[src/rtl/onehot_req_arbiter.sv]
// Round-robin request arbiter feeding the 4-to-2 encoder: latches request edges,
// presents one pending line as a held one-hot word with enable until acknowledged.
module onehot_req_arbiter #(
  parameter int N = 4
) (
  input  logic         clk,
  input  logic         rst_n,
  input  logic [N-1:0] req,
  input  logic         ack,
  input  logic         clr,
  output logic [N-1:0] onehot,
  output logic         en,
  output logic [N-1:0] pending,
  output logic [N-1:0] overflow
);

  localparam int LW = (N > 1) ? $clog2(N) : 1;
  localparam logic [0:0] ST_IDLE    = 1'b0;
  localparam logic [0:0] ST_PRESENT = 1'b1;

  logic [0:0]    state;
  logic [N-1:0]  req_q;
  logic [LW-1:0] last;
  logic [LW-1:0] gidx;

  logic [N-1:0]  rise;
  logic [N-1:0]  retire;
  logic [N-1:0]  pending_nxt;
  logic [N-1:0]  overflow_nxt;
  logic          sel_found;
  logic [LW-1:0] sel_idx;

  assign rise   = req & ~req_q;
  assign retire = (state == ST_PRESENT && ack) ? onehot : '0;

  // A rise on the bit being retired re-arms it rather than counting as overflow.
  always_comb begin
    pending_nxt  = '0;
    overflow_nxt = '0;
    for (int i = 0; i < N; i++) begin
      if (clr) begin
        pending_nxt[i]  = 1'b0;
        overflow_nxt[i] = 1'b0;
      end else begin
        pending_nxt[i]  = rise[i] | (pending[i] & ~retire[i]);
        overflow_nxt[i] = overflow[i] | (rise[i] & pending[i] & ~retire[i]);
      end
    end
  end

  // Searching downward leaves the nearest set bit after 'last' as the final winner.
  always_comb begin
    sel_found = 1'b0;
    sel_idx   = '0;
    for (int k = N; k >= 1; k--) begin
      if (pending[(int'(last) + k) % N]) begin
        sel_found = 1'b1;
        sel_idx   = LW'((int'(last) + k) % N);
      end
    end
  end

  always_ff @(posedge clk or negedge rst_n) begin
    if (!rst_n) begin
      state    <= ST_IDLE;
      req_q    <= '0;
      pending  <= '0;
      overflow <= '0;
      onehot   <= '0;
      en       <= 1'b0;
      last     <= LW'(N - 1);
      gidx     <= '0;
    end else begin
      req_q    <= req;
      pending  <= pending_nxt;
      overflow <= overflow_nxt;
      case (state)
        ST_IDLE: begin
          if (sel_found && !clr) begin
            onehot <= {{(N-1){1'b0}}, 1'b1} << sel_idx;
            en     <= 1'b1;
            gidx   <= sel_idx;
            state  <= ST_PRESENT;
          end
        end
        default: begin
          if (ack) begin
            onehot <= '0;
            en     <= 1'b0;
            last   <= gidx;
            state  <= ST_IDLE;
          end
        end
      endcase
    end
  end

endmodule

[config.mk]
export PLATFORM = ihp-sg13g2
export DESIGN_NAME = onehot_req_arbiter
export DESIGN_NICKNAME = d
export VERILOG_FILES = /design/src/rtl/onehot_req_arbiter.sv
export SDC_FILE = /design/constraint.sdc
export NUM_CORES = 1
export LEC_CHECK = 0
export ABC_AREA = 1
export BUFFER_PORTS_ARGS = -buffer_cell sg13g2_buf_1
export CORE_AREA = 20 20 83 86
export DETAILED_ROUTE_END_ITERATION = 16
export DIE_AREA = 0 0 103 106
export PLACE_DENSITY = 0.81
export SYNTH_ARGS = -nofsm -noshare
export SYNTH_HDL_FRONTEND = slang
export SYNTH_SLANG_ARGS = --single-unit
export TNS_END_PERCENT = 20
[constraint.sdc]
create_clock -name clk -period 1.7 [get_ports clk]
set_clock_uncertainty 0.05 [all_clocks]
set_input_delay 0.17 -clock clk [delete_from_list [all_inputs] [get_ports clk]]
set_output_delay 0.17 -clock clk [all_outputs]
set_load 0.005 [all_outputs]
[ihp-sg13g2_excerpts/config.mk]
# From ihp-sg13g2/config.mk (excerpt)
# The design's config.mk overrides what is set with ?=.
export DONT_USE_CELLS += \
sg13g2_lgcp_1 \
sg13g2_sighold \
sg13g2_slgcp_1 \
sg13g2_dfrbp_2
export IO_PLACER_V ?= Metal2
export IO_PLACER_H ?= Metal3
export CORE_MARGIN ?= 17.5
export PLACE_DENSITY ?= 0.65
export MIN_ROUTING_LAYER    ?= Metal2
export MAX_ROUTING_LAYER    ?= Metal5
[ihp-sg13g2_excerpts/tech.lef]
# From ihp-sg13g2/lef/sg13g2_tech.lef (excerpt)
LAYER Metal1
  TYPE ROUTING ;
  DIRECTION HORIZONTAL ;
  PITCH 0.42 ;
  WIDTH 0.16 ;
END Metal1
LAYER Metal2
  TYPE ROUTING ;
  DIRECTION VERTICAL ;
  PITCH 0.48 ;
  WIDTH 0.20 ;
END Metal2
LAYER Metal3
  TYPE ROUTING ;
  DIRECTION HORIZONTAL ;
  PITCH 0.42 ;
  WIDTH 0.20 ;
END Metal3
LAYER Metal4
  TYPE ROUTING ;
  DIRECTION VERTICAL ;
  PITCH 0.48 ;
  WIDTH 0.20 ;
END Metal4
LAYER Metal5
  TYPE ROUTING ;
  DIRECTION HORIZONTAL ;
  PITCH 0.42 ;
  WIDTH 0.20 ;
END Metal5
# From ihp-sg13g2/lef/sg13g2_stdcell.lef (excerpt)
SITE CoreSite
  CLASS CORE ;
  SIZE 0.48 BY 3.78 ;
END CoreSite
[ihp-sg13g2_excerpts/setRC.tcl]
# From ihp-sg13g2/setRC.tcl (excerpt)
# Resistance in kohm and capacitance in pF, per um of wire. Final timing uses extracted values instead.
set_layer_rc -layer Metal2 -resistance 2.53519E-03 -capacitance 1.69121E-04
set_layer_rc -layer Metal3 -resistance 1.54329E-03 -capacitance 1.82832E-04
set_layer_rc -layer Metal4 -resistance 6.31424E-04 -capacitance 1.66454E-04
set_layer_rc -layer Metal5 -resistance 6.84051E-04 -capacitance 8.57431E-05
set_wire_rc -signal -resistance 2.07259E-03 -capacitance 1.73072E-04
set_wire_rc -clock -resistance 2.48603E-03 -capacitance 1.44812E-04
[ihp-sg13g2_excerpts/cells.lib]
/* An excerpt, not the whole library; the values are those that the flow read. Cells: for some kinds
   of gate, the type with the most total area after synthesis (run 1). Some cells of the worst setup
   path after layout (run 1) are included. Delay tables are given for some arcs of that path. Other
   cells, attributes and tables are omitted. */
/* ihp-sg13g2/lib/sg13g2_stdcell_typ_1p20V_25C.lib */
library (sg13g2_stdcell_typ_1p20V_25C) {
  delay_model : table_lookup;
  capacitive_load_unit (1,pf);
  leakage_power_unit : "1pW";
  time_unit : "1ns";
  voltage_unit : "1V";
  input_threshold_pct_fall : 50;
  input_threshold_pct_rise : 50;
  nom_temperature : 25;
  nom_voltage : 1.2;
  output_threshold_pct_fall : 50;
  output_threshold_pct_rise : 50;
  slew_lower_threshold_pct_fall : 20;
  slew_lower_threshold_pct_rise : 20;
  slew_upper_threshold_pct_fall : 80;
  slew_upper_threshold_pct_rise : 80;
  operating_conditions (sg13g2_stdcell_typ_1p20V_25C) {
    process : 1;
    temperature : 25;
    voltage : 1.2;
  }
  lu_table_template (TIMING_DELAY_7x7ds1) {
    variable_1 : input_net_transition;
    variable_2 : total_output_net_capacitance;
  }
  cell (sg13g2_a21oi_1) {
    area : 9.072;
    cell_leakage_power : 114.477;
    pin (Y) {
      direction : "output";
      function : "!((A1*A2)+B1)";
      max_capacitance : 0.3;
    }
    pin (A1) {
      direction : "input";
      capacitance : 0.00301392;
      rise_capacitance : 0.00298592;
      fall_capacitance : 0.00304192;
    }
    pin (A2) {
      direction : "input";
      capacitance : 0.00304949;
      rise_capacitance : 0.00309582;
      fall_capacitance : 0.00300316;
    }
    pin (B1) {
      direction : "input";
      capacitance : 0.00287829;
      rise_capacitance : 0.0029488;
      fall_capacitance : 0.00280779;
    }
  }
  cell (sg13g2_dfrbpq_1) {
    area : 48.9888;
    cell_leakage_power : 510.516;
    pin (Q) {
      direction : "output";
      function : "IQ";
      max_capacitance : 0.3;
      timing () {
        related_pin : "CLK";
        timing_sense : non_unate;
        timing_type : rising_edge;
        cell_rise (TIMING_DELAY_7x7ds1) {
          index_1 ("0.0186, 0.0966, 0.174, 0.3294, 0.6408, 1.263, 2.5074");
          index_2 ("0.001, 0.0234, 0.039, 0.0648, 0.108, 0.18, 0.3");
          values ( \
            "0.156312, 0.221556, 0.264872, 0.336742, 0.456284, 0.655461, 0.98727", \
            "0.193883, 0.259702, 0.303134, 0.374646, 0.494267, 0.693571, 1.02603", \
            "0.219552, 0.28525, 0.328671, 0.400172, 0.519756, 0.718981, 1.05283", \
            "0.258003, 0.323679, 0.367198, 0.438686, 0.558207, 0.75734, 1.0894", \
            "0.313349, 0.378983, 0.422406, 0.494019, 0.613563, 0.812697, 1.14462", \
            "0.389671, 0.455303, 0.498808, 0.570266, 0.689911, 0.889149, 1.22102", \
            "0.492522, 0.55849, 0.601935, 0.673454, 0.793027, 0.992345, 1.32417" \
          );
        }
      }
    }
    pin (CLK) {
      direction : "input";
      capacitance : 0.00276968;
      rise_capacitance : 0.00296935;
      fall_capacitance : 0.00253673;
    }
    pin (D) {
      direction : "input";
      capacitance : 0.00141962;
      rise_capacitance : 0.00140953;
      fall_capacitance : 0.00142972;
    }
    pin (RESET_B) {
      direction : "input";
      capacitance : 0.00508666;
      rise_capacitance : 0.00509659;
      fall_capacitance : 0.00507838;
    }
    ff (IQ,IQN) {
      clear : "RESET_B'";
      clocked_on : "CLK";
      next_state : "D";
    }
  }
  cell (sg13g2_inv_1) {
    area : 5.4432;
    cell_leakage_power : 63.0032;
    pin (Y) {
      direction : "output";
      function : "!(A)";
      max_capacitance : 0.3;
    }
    pin (A) {
      direction : "input";
      capacitance : 0.00286745;
      rise_capacitance : 0.0029192;
      fall_capacitance : 0.00281571;
    }
  }
  cell (sg13g2_nand2_1) {
    area : 7.2576;
    cell_leakage_power : 81.2456;
    pin (Y) {
      direction : "output";
      function : "!(A*B)";
      max_capacitance : 0.3;
      timing () {
        related_pin : "A";
        timing_sense : negative_unate;
        timing_type : combinational;
        cell_fall (TIMING_DELAY_7x7ds1) {
          index_1 ("0.0186, 0.0966, 0.174, 0.3294, 0.6408, 1.263, 2.5074");
          index_2 ("0.001, 0.0234, 0.039, 0.0648, 0.108, 0.18, 0.3");
          values ( \
            "0.0301493, 0.124142, 0.187883, 0.29313, 0.469409, 0.762919, 1.25192", \
            "0.0529312, 0.165599, 0.230177, 0.335584, 0.511926, 0.805905, 1.2946", \
            "0.0657727, 0.201198, 0.27019, 0.377409, 0.55381, 0.84744, 1.33675", \
            "0.083334, 0.257155, 0.338092, 0.455491, 0.636576, 0.930417, 1.41947", \
            "0.108238, 0.339725, 0.442995, 0.58445, 0.789091, 1.09727, 1.58804", \
            "0.142924, 0.458353, 0.594399, 0.778627, 1.03151, 1.38982, 1.91688", \
            "0.191579, 0.617376, 0.80621, 1.05328, 1.38733, 1.84044, 2.47157" \
          );
        }
      }
    }
    pin (A) {
      direction : "input";
      capacitance : 0.00288593;
      rise_capacitance : 0.00292764;
      fall_capacitance : 0.00284422;
    }
    pin (B) {
      direction : "input";
      capacitance : 0.00297812;
      rise_capacitance : 0.00309603;
      fall_capacitance : 0.0028602;
    }
  }
}
* Cells and area after synthesis (run 1), for the excerpt's cell types
** Instances and area
- dfrbpq_1 :: number 22, total area 1077.8 µm²
- nand2_1 :: number 28, total area 203.2 µm²
- a21oi_1 :: number 12, total area 108.9 µm²
- inv_1 :: number 17, total area 92.5 µm²
- other types (15) :: number 51, total area 537.1 µm²
- total :: number 130, total area 2019.4 µm²

* Slew, load and delay along the final worst setup path (run 1)
Loads are pin plus wire capacitance. Wire resistance can move a delay away from a plain table lookup.
** Start of the path
- Path kind :: register to register
- Launch clock arrival :: 0.1960 ns
** Arc by arc
- dfrbpq_1 :: timing arc CLK -> Q, transitions rise -> rise, input wire delay 0.0000 ns, input slew 0.0647 ns, fanout 3, output load 0.0130 pF, cell delay 0.2135 ns, arrival at the output 0.4095 ns
- buf_1 :: timing arc A -> X, transitions rise -> rise, input wire delay 0.0000 ns, input slew 0.0614 ns, fanout 8, output load 0.0592 pF, cell delay 0.2334 ns, arrival at the output 0.6430 ns
- nand2_1 :: timing arc B -> Y, transitions rise -> fall, input wire delay 0.0008 ns, input slew 0.2451 ns, fanout 1, output load 0.0076 pF, cell delay 0.1226 ns, arrival at the output 0.7664 ns
- nand2_2 :: timing arc B -> Y, transitions fall -> rise, input wire delay 0.0001 ns, input slew 0.0790 ns, fanout 3, output load 0.0232 pF, cell delay 0.0820 ns, arrival at the output 0.8484 ns
- nand2_2 :: timing arc B -> Y, transitions rise -> fall, input wire delay 0.0004 ns, input slew 0.0674 ns, fanout 4, output load 0.0229 pF, cell delay 0.0998 ns, arrival at the output 0.9487 ns
- inv_2 :: timing arc A -> Y, transitions fall -> rise, input wire delay 0.0002 ns, input slew 0.0831 ns, fanout 1, output load 0.0074 pF, cell delay 0.0432 ns, arrival at the output 0.9921 ns
- nand2_2 :: timing arc A -> Y, transitions rise -> fall, input wire delay 0.0001 ns, input slew 0.0334 ns, fanout 2, output load 0.0127 pF, cell delay 0.0585 ns, arrival at the output 1.0506 ns
- a21oi_2 :: timing arc A1 -> Y, transitions fall -> rise, input wire delay 0.0001 ns, input slew 0.0507 ns, fanout 6, output load 0.0348 pF, cell delay 0.1553 ns, arrival at the output 1.2061 ns
- nor2_2 :: timing arc A -> Y, transitions rise -> fall, input wire delay 0.0003 ns, input slew 0.1722 ns, fanout 2, output load 0.0076 pF, cell delay 0.0794 ns, arrival at the output 1.2858 ns
- nand3_1 :: timing arc C -> Y, transitions fall -> rise, input wire delay 0.0001 ns, input slew 0.0501 ns, fanout 1, output load 0.0041 pF, cell delay 0.0532 ns, arrival at the output 1.3391 ns
- nand2_1 :: timing arc A -> Y, transitions rise -> fall, input wire delay 0.0000 ns, input slew 0.0449 ns, fanout 1, output load 0.0040 pF, cell delay 0.0512 ns, arrival at the output 1.3903 ns
** At the end point
- Arrival :: 1.3903 ns
- Data required time :: 1.7384 ns
- Setup slack :: 0.3481 ns

==> metrics, run 1 <==
Clock Latency Late Sink=0.20 ns; Worst-path clk slew=0.07 ns; synth-to-layout area growth=9.97%; Netlist cell types=19; largest net degree at the start of global routing=9; R2R cell count=10; NetSw=458 µW; Total GRT Usage=4.84%; initial antenna violation count=0; number of fill cells=207; Post-CTS Resized=0; Post-Synthesis Cells=130; finished layout cell area=2220 µm²; HP Class=primary input to flop; initial drt markers=101; Setup violations, final=0; register area=1080 µm²; routed via count=909; detailed-route wire length per cell=21.6 µm; Synth Warn #=1; core outline area=3770 µm²; Seq/Total Area, Yosys=53.4%; sequential power share=58.4%; # DRC=0; RSZ-0062 raised after global routing=no; Post-CTS Setup Inserts=0; Clock Sinks=22; Fin Setup TNS=0 ns; CP required=1.74 ns; Starting Density=53.5%; crit start category=flop; share of layout cells above drive strength 1=14.3%; start point of the worst hold path=req[3]; commonest cells after routing, fill and taps aside=28 x nand2_1, 25 x buf_1, 22 x dfrbpq_1; # H-tree levels=2; pins over their fanout limit=0; clk buf depth=2; crit path max fanout=8; Int Power=1070 µW; delay-heaviest family, CP=simple AND/OR/NAND/NOR gates; most common library cell in the layout ignoring fill and taps=nand2_1; post-synthesis instance area=2020 µm²; worst r2r src=last[0]; Bufs and invs on worst path=2; routed wire length=3.48 mm; max-cap violations=0; Antenna Violating Nets Remaining=0; crit path launch=last[0]; switching part of the total power=29.9%; Ports=21; pwr/cell area=689 nW/µm²; fin. max-slew vios=0; first-pass GRT wire length=5.62 mm; Syn Nets=138; sum of net half-perimeters after detailed placement=2.79 mm; flops & latches, synth=22; WL Metal2=2.00 mm; fmax=0.740 GHz; status=finished clean; Die Y=106 µm; Max VDD drop=4.04 mV; slew at the pin closest to its max-slew limit=0.245 ns; die area=10,900 µm²; drt first pass iters=4; antenna diode count=0; Final Hold Vio Count=0; Reg2Reg Setup Slack=0.35 ns; min Tclk post-route=1.35 ns; Static Leakage=0.108 µW; cell depth of the worst setup path=10; Comb power frac=30.3%; Overflow after GRT=0; Final nets=169; Port Buffers=20; chip width=103 µm; placed inst area=2150 µm²; CTS root buf=buf_2; Min-Delay Endpoint=req_q[3]; RR Endpoint=onehot[1]; final worst setup slack=0.348 ns; period utilization=79.5%; Arrival @ worst endpoint=1.39 ns; Setup WS pre-CTS=0.402 ns; cts bufs inserted=5; Rows=16; crit-path most repeated cell=nand2_2; hold depth=1; CP cell instances=buf_1 > nand2_1 > nand2_2 > nand2_2 > inv_2 > nand2_2 > a21oi_2 > nor2_2 > nand3_1 > nand2_1; vias in the first global route=926; area of the multi-input gates=764 µm²; slowest stage delay, CP=0.23 ns; vias per cell=5.65; CP endpoint kind=flop; WL Metal3=1.41 mm; Metal4 routed WL=73 µm; Final Wtd Congestion=0.514; Clock power frac=11.3%; num tapcells=0; Crit Path Class=flop to flop; Slew headroom=90.2%; Min Hold Slack=0.00627 ns; Crit-path slowest cell=buf_1; CTS tree=done; synthesized area per cell=15.5 µm²
==> area by class of cell <==
type                            instances  area share, %
Clock buffer                            5           2.04
Clock inverter                          2          0.490
Inverter                               20           5.64
Multi-Input combinational cell         86           34.4
Sequential cell                        22           48.5
Timing Repair Buffer                   26           8.91
==> registers in the layout, summed over array words and instances (netlist names) <==
register and count:
onehot 4, en 1, overflow 4, last 2, pending 4, state 1
gidx 2, req_q 4
==> per-stage QoR <==
stage	std cells	power [µW]	utilization [%]
after floorplan	130	1280	-
after global placement	153	1340	56.9
after detailed placement	153	1360	56.9
after CTS	160	1530	58.4
after global routing	161	1610	58.8
final	161	1530	58.8
==> cell usage after synthesis <==
library cell  count  area share (%)
nor2b_1           1            0.45
a21oi_2           1            0.72
buf_1             1            0.36
inv_1            17             4.6
nor2_1            4             1.4
nand2_2           9             4.9
xor2_1            1            0.72
nand2b_1          9             4.0
inv_8             1            0.90
o21ai_1           7             3.1
nand2_1          28              10
a21oi_1          12             5.4
or2_1             1            0.45
xnor2_1           1            0.72
inv_2             2            0.72
nand3_1           7             3.1
buf_16            1             2.2
nor2_2            5             2.7
dfrbpq_1         22              53
==> power by group through the flow <==
stage,Clock (µW),Combinational (µW),Sequential (µW)
after global routing,191,517,901
after floorplan,0,383,899
final,172,464,894
after detailed placement,0,454,908
after global placement,0,440,904
after CTS,173,461,895
==> what timing repair did <==
| item | 4_1_cts | 5_1_grt |
|---|---|---|
| hold buffers | 0 | 1 |
| hold endpoints to repair | 0 | 1 |
| endpoints found under the setup margin | 0 | 0 |
==> cells by family (layout without fill, tap and decap cells) <==
logic type / count (synthesis) / in the layout / share of synthesized area (%)
and+or+nand+nor: 64 / 64 / 27.1
DFF: 22 / 22 / 53.4
buffers and inverters: 22 / 53 / 8.81
AOI/OAI and AO/OA: 20 / 20 / 9.25
xor gates and xnor gates: 2 / 2 / 1.44
==> worst max-delay path by stage <==
stage / endpoint / slack, ns
after floorplan: onehot[0] / 0.70
final: onehot[1] / 0.35
after CTS: onehot[3] / 0.36
after global routing: onehot[0] / 0.24
after global placement: onehot[1] / 0.45
after detailed placement: onehot[2] / 0.40
==> routing by layer <==
layer   vias up  track usage, %  share of wire (%)
Metal5        -               0                  0
Metal4        0               0                2.1
Metal3       18            6.68                 40
Metal2      408            13.7                 58
Metal1      483               -                  -
Note: power is estimated with default switching activity, not from simulation.
==> run 2: changes to the inputs <==
==> constraint.sdc (replaced) <==
create_clock -name clk -period 1.4 [get_ports clk]
set_clock_uncertainty 0.05 [all_clocks]
set_input_delay 0.14 -clock clk [delete_from_list [all_inputs] [get_ports clk]]
set_output_delay 0.14 -clock clk [all_outputs]
set_load 0.005 [all_outputs]
==> run 2 against run 1 <==
  * Clock power increased by 22%
  * Setup slack worse by 0.22 ns
  * Critical path depth unchanged
  * Sequential cell count unchanged
  * Design area rose by 2.3%
  * Wire length up 0.20%
  * Sequential power is 23% higher
  * Critical path type unchanged
  * Largest power group unchanged
  * Highest routed layer unchanged
==> metrics, run 2 (synthesized netlist as in run 1, its figures left out) <==
placed inst area=2150 µm²; Rows=16; Final Hold Vio Count=0; Port Buffers=20; initial antenna violation count=0; # H-tree levels=2; slew at the pin closest to its max-slew limit=0.215 ns; Critical Path Sink=onehot[0]; RSZ-0062 raised after global routing=no; initial drt markers=43; status=finished clean; die area=10,900 µm²; detailed-route wire length per cell=21.3 µm; Final nets=172; Worst-path clk slew=0.07 ns; clk buf depth=2; routed wire length=3.49 mm; Setup WS pre-CTS=0.151 ns; R2R cell count=10; HP Class=primary input to flop; CP endpoint kind=flop; Clock Sinks=22; sum of net half-perimeters after detailed placement=2.80 mm; Starting Density=53.5%; RR Endpoint=onehot[0]; Post-CTS Setup Inserts=0; vias per cell=5.68; pwr/cell area=814 nW/µm²; min Tclk post-route=1.28 ns; Post-CTS Resized=0; Min Hold Slack=0.0365 ns; Arrival @ worst endpoint=1.32 ns; fmax=0.783 GHz; largest net degree at the start of global routing=9; Crit-path slowest cell=dfrbpq_1; Reg2Reg Setup Slack=0.12 ns; register area=1080 µm²; max-cap violations=0; area of the multi-input gates=764 µm²; period utilization=91.2%; placed instance count=153; number of fill cells=217; crit start category=flop; CTS root buf=buf_2; cts bufs inserted=5; final worst setup slack=0.124 ns; Die Y=106 µm; CP required=1.44 ns; CTS Hold Bufs=4; CTS tree=done; # DRC=0; crit path launch=last[0]; Slew headroom=91.4%; slowest stage delay, CP=0.27 ns; Clock Latency Late Sink=0.20 ns; Fin Setup TNS=0 ns; share of layout cells above drive strength 1=14.6%; drt first pass iters=4; antenna diode count=0; Max VDD drop=7.62 mV; fin cells=164; Total GRT Usage=5.12%; Setup violations, final=0; Ports=21; vias in the first global route=1,015; Crit Path Class=flop to flop; Final Wtd Congestion=0.518; crit path max fanout=7; Static Leakage=0.103 µW; worst r2r src=last[0]; chip width=103 µm; num tapcells=0; Antenna Violating Nets Remaining=0; CP cell instances=buf_2 > nor2_1 > nor2_2 > nand2_2 > inv_2 > nand2_2 > a21oi_2 > nor2_2 > nand3_1 > nand2_1; fin. max-slew vios=0; synth-to-layout area growth=12.5%; first-pass GRT wire length=5.95 mm; commonest cells after routing, fill and taps aside=28 x nand2_1, 24 x buf_1, 22 x dfrbpq_1; Overflow after GRT=0; pins over their fanout limit=0; routed via count=932; finished layout cell area=2270 µm²; most common library cell in the layout ignoring fill and taps=nand2_1; core outline area=3770 µm²
run 2: cell types whose count changed in the layout (fill, tap and decap cells not counted), sizes merged:
cell,previous run,this run
dlygate4sd3,1,4
run 2: per-stage QoR:
| stage | util [%] | power (µW) |
|---|---|---|
| final | 60.2 | 1850 |
| after global routing | 60.2 | 1960 |
| after CTS | 60.2 | 1860 |
| after detailed placement | 57.0 | 1650 |
| after global placement | 57.0 | 1630 |
| after floorplan | - | 1560 |
run 2: layout make-up:
type                       instances  area share, %
multi-input combinational         86           33.6
inverter                          20           5.51
timing repair buffer              29           10.9
clock buffer                       5           2.00
sequential                        22           47.4
clock inverter                     2          0.479
run 2: metal layers:
| layer | part of all wire (%) | GRT usage, % | vias up | wire length (µm) |
|---|---|---|---|---|
| Metal5 | 0 | 0 | - | 0 |
| Metal4 | 4.0 | 0 | 0 | 138 |
| Metal3 | 42 | 7.54 | 24 | 1450 |
| Metal2 | 54 | 13.9 | 424 | 1900 |
| Metal1 | - | - | 484 | - |
run 2: critical path, delay by kind of cell, from the launching register on:
family                 cells  cell delay (ns)
AOI/OAI and AO/OA          1             0.15
DFF                        1             0.27
buffers and inverters      2             0.20
and+or+nand+nor            7             0.48
run 2: worst min-delay path by stage:
stage	slack, ns	from	depth (start not counted)	end
global route	0.02	ack	2	state
finish	0.04	ack	2	state
CTS	0.03	ack	2	state
floorplan	0.12	req[0]	0	req_q[0]
detailed placement	0.19	req[0]	1	req_q[0]
global placement	0.18	req[3]	1	req_q[3]
run 2: where the power goes:
group | switching, µW | internal (µW)
clock | 135 | 75.7
combinational | 333 | 209
sequential | 73.7 | 1020
==> run 3: changes to the inputs <==
--- a/config.mk
+++ b/config.mk
@@ -8,6 +8,7 @@
 export ABC_AREA = 1
 export BUFFER_PORTS_ARGS = -buffer_cell sg13g2_buf_1
 export CORE_AREA = 20 20 83 86
+export CTS_BUF_LIST = sg13g2_buf_4 sg13g2_buf_8
 export DETAILED_ROUTE_END_ITERATION = 16
 export DIE_AREA = 0 0 103 106
 export PLACE_DENSITY = 0.81
==> run 3 against run 2 <==
  * Sequential power is essentially flat
  * Fmax is essentially flat
  * Critical endpoint unchanged
  * Worst hold slack gained 0.016 ns
  * Largest cell class unchanged
  * Setup slack is essentially flat
  * Largest power group unchanged
  * Die area is the same
  * Core utilization grew 0.72 points
==> metrics, run 3 (synthesized netlist as in run 1, its figures left out) <==
status=finished clean; slew at the pin closest to its max-slew limit=0.214 ns; delay-heaviest family, CP=simple AND/OR/NAND/NOR gates; Crit-path slowest cell=dfrbpq_1; drt first pass iters=4; CP cell instances=buf_2 > nor2_1 > nor2_2 > nand2_2 > inv_2 > nand2_2 > a21oi_2 > nor2_2 > nand3_1 > nand2_1; chip width=103 µm; clk buf depth=2; crit path launch=last[0]; largest net degree at the start of global routing=9; pins over their fanout limit=0; Comb power frac=28.4%; CP required=1.43 ns; CP endpoint kind=flop; pwr/cell area=839 nW/µm²; core outline area=3770 µm²; share of layout cells above drive strength 1=14.6%; RSZ-0062 raised after global routing=no; Clock Sinks=22; Static Leakage=0.101 µW; crit path max fanout=7; HP Class=primary input to flop; fin cells=164; synth-to-layout area growth=13.8%; Metal4 routed WL=117 µm; Port Buffers=20; Worst-path clk slew=0.05 ns; Clock Latency Late Sink=0.19 ns; Die Y=106 µm; start point of the worst hold path=ack; Arrival @ worst endpoint=1.30 ns; Starting Density=53.5%; Antenna Violating Nets Remaining=0; Setup violations, final=0; Rows=16; vias in the first global route=1,017; Slew headroom=91.5%; detailed-route wire length per cell=21.6 µm; die area=10,900 µm²; antenna diode count=0; CTS root buf=buf_4; sum of net half-perimeters after detailed placement=2.80 mm; switching part of the total power=28.8%; Bufs and invs on worst path=2; worst r2r src=last[0]; Final Wtd Congestion=0.518; Post-CTS Setup Inserts=0; routed via count=923; cts bufs inserted=5; fin. max-slew vios=0; max-cap violations=0; placed instance count=153; Ports=21; Fin Setup TNS=0 ns; WL Metal3=1.49 mm; commonest cells after routing, fill and taps aside=28 x nand2_1, 24 x buf_1, 22 x dfrbpq_1; Total GRT Usage=5.20%; sequential power share=57.2%; WL Metal2=1.93 mm; Crit Path Class=flop to flop; Overflow after GRT=0; Int Power=1370 µW; initial antenna violation count=0; slowest stage delay, CP=0.26 ns; most common library cell in the layout ignoring fill and taps=nand2_1; Final Hold Vio Count=0; Max VDD drop=7.95 mV; Clock power frac=14.4%; first-pass GRT wire length=6.04 mm; initial drt markers=45; CTS tree=done; # H-tree levels=2; Final nets=172; Overall Power=1930 µW; NetSw=555 µW; fmax=0.784 GHz; min Tclk post-route=1.28 ns; # DRC=0; period utilization=91.2%; crit start category=flop; routed wire length=3.54 mm; vias per cell=5.63; num tapcells=0
==> run 3: cell types whose count changed in the layout (fill, tap and decap cells not counted) <==
cell   previous run  this run
buf_2             6         1
buf_4             0         5
==> run 3: worst paths after layout <==
check,endpoint,slack (ns),depth (start not counted)
max,onehot[0],0.12,10
min,state,0.05,2
max reg2reg,onehot[0],0.12,10
min reg2reg,last[1],0.23,1
max in group asynchronous,overflow[3],0.82,2
min in group asynchronous,onehot[2],0.19,1
==> run 3: per-layer routing <==
metal	part of all wire [%]	track usage [%]
Metal2	55	14.2
Metal3	42	7.54
Metal4	3.3	0.138
Metal5	0	0
==> run 3: repair_timing <==
| action | in CTS | in global routing |
|---|---|---|
| hold buffers | 4 | 0 |
| resized for setup | 0 | 0 |
| hold endpoints to repair | 4 | 0 |
==> run 3: through the flow <==
step / setup slack [ns] / util (%) / instance area, µm² / hold WS [ns]
after floorplan: 0.399 / - / 2020 / 0.122
after global placement: 0.211 / 57.0 / 2150 / 0.185
after detailed placement: 0.151 / 57.0 / 2150 / 0.192
after CTS: 0.119 / 60.9 / 2300 / 0.0467
after global routing: 0.00310 / 60.9 / 2300 / 0.0521
final: 0.124 / 60.9 / 2300 / 0.0523
==> run 3: layout make-up <==
class | instances | area [µm²]
Fill cell | 217 | 1480
Sequential cell | 22 | 1080
Multi-Input combinational cell | 86 | 764
Timing Repair Buffer | 29 | 249
Inverter | 20 | 125
Clock buffer | 5 | 72.6
Clock inverter | 2 | 10.9
==> run 3: worst register-to-register path: stages, from the launching register on <==
cell	delay, ns
dfrbpq_1	0.26
buf_2	0.16
nor2_1	0.07
nor2_2	0.08
nand2_2	0.09
inv_2	0.04
nand2_2	0.05
a21oi_2	0.15
nor2_2	0.08
nand3_1	0.06
nand2_1	0.05
==> run 3: power groups by stage <==
| stage | sequential (µW) | combinational, µW | clock (µW) |
|---|---|---|---|
| floorplan | 1090 | 465 | 0 |
| CTS | 1100 | 555 | 281 |
| global placement | 1110 | 521 | 0 |
| detailed placement | 1110 | 534 | 0 |
| global route | 1110 | 624 | 306 |
| finish | 1100 | 548 | 277 |
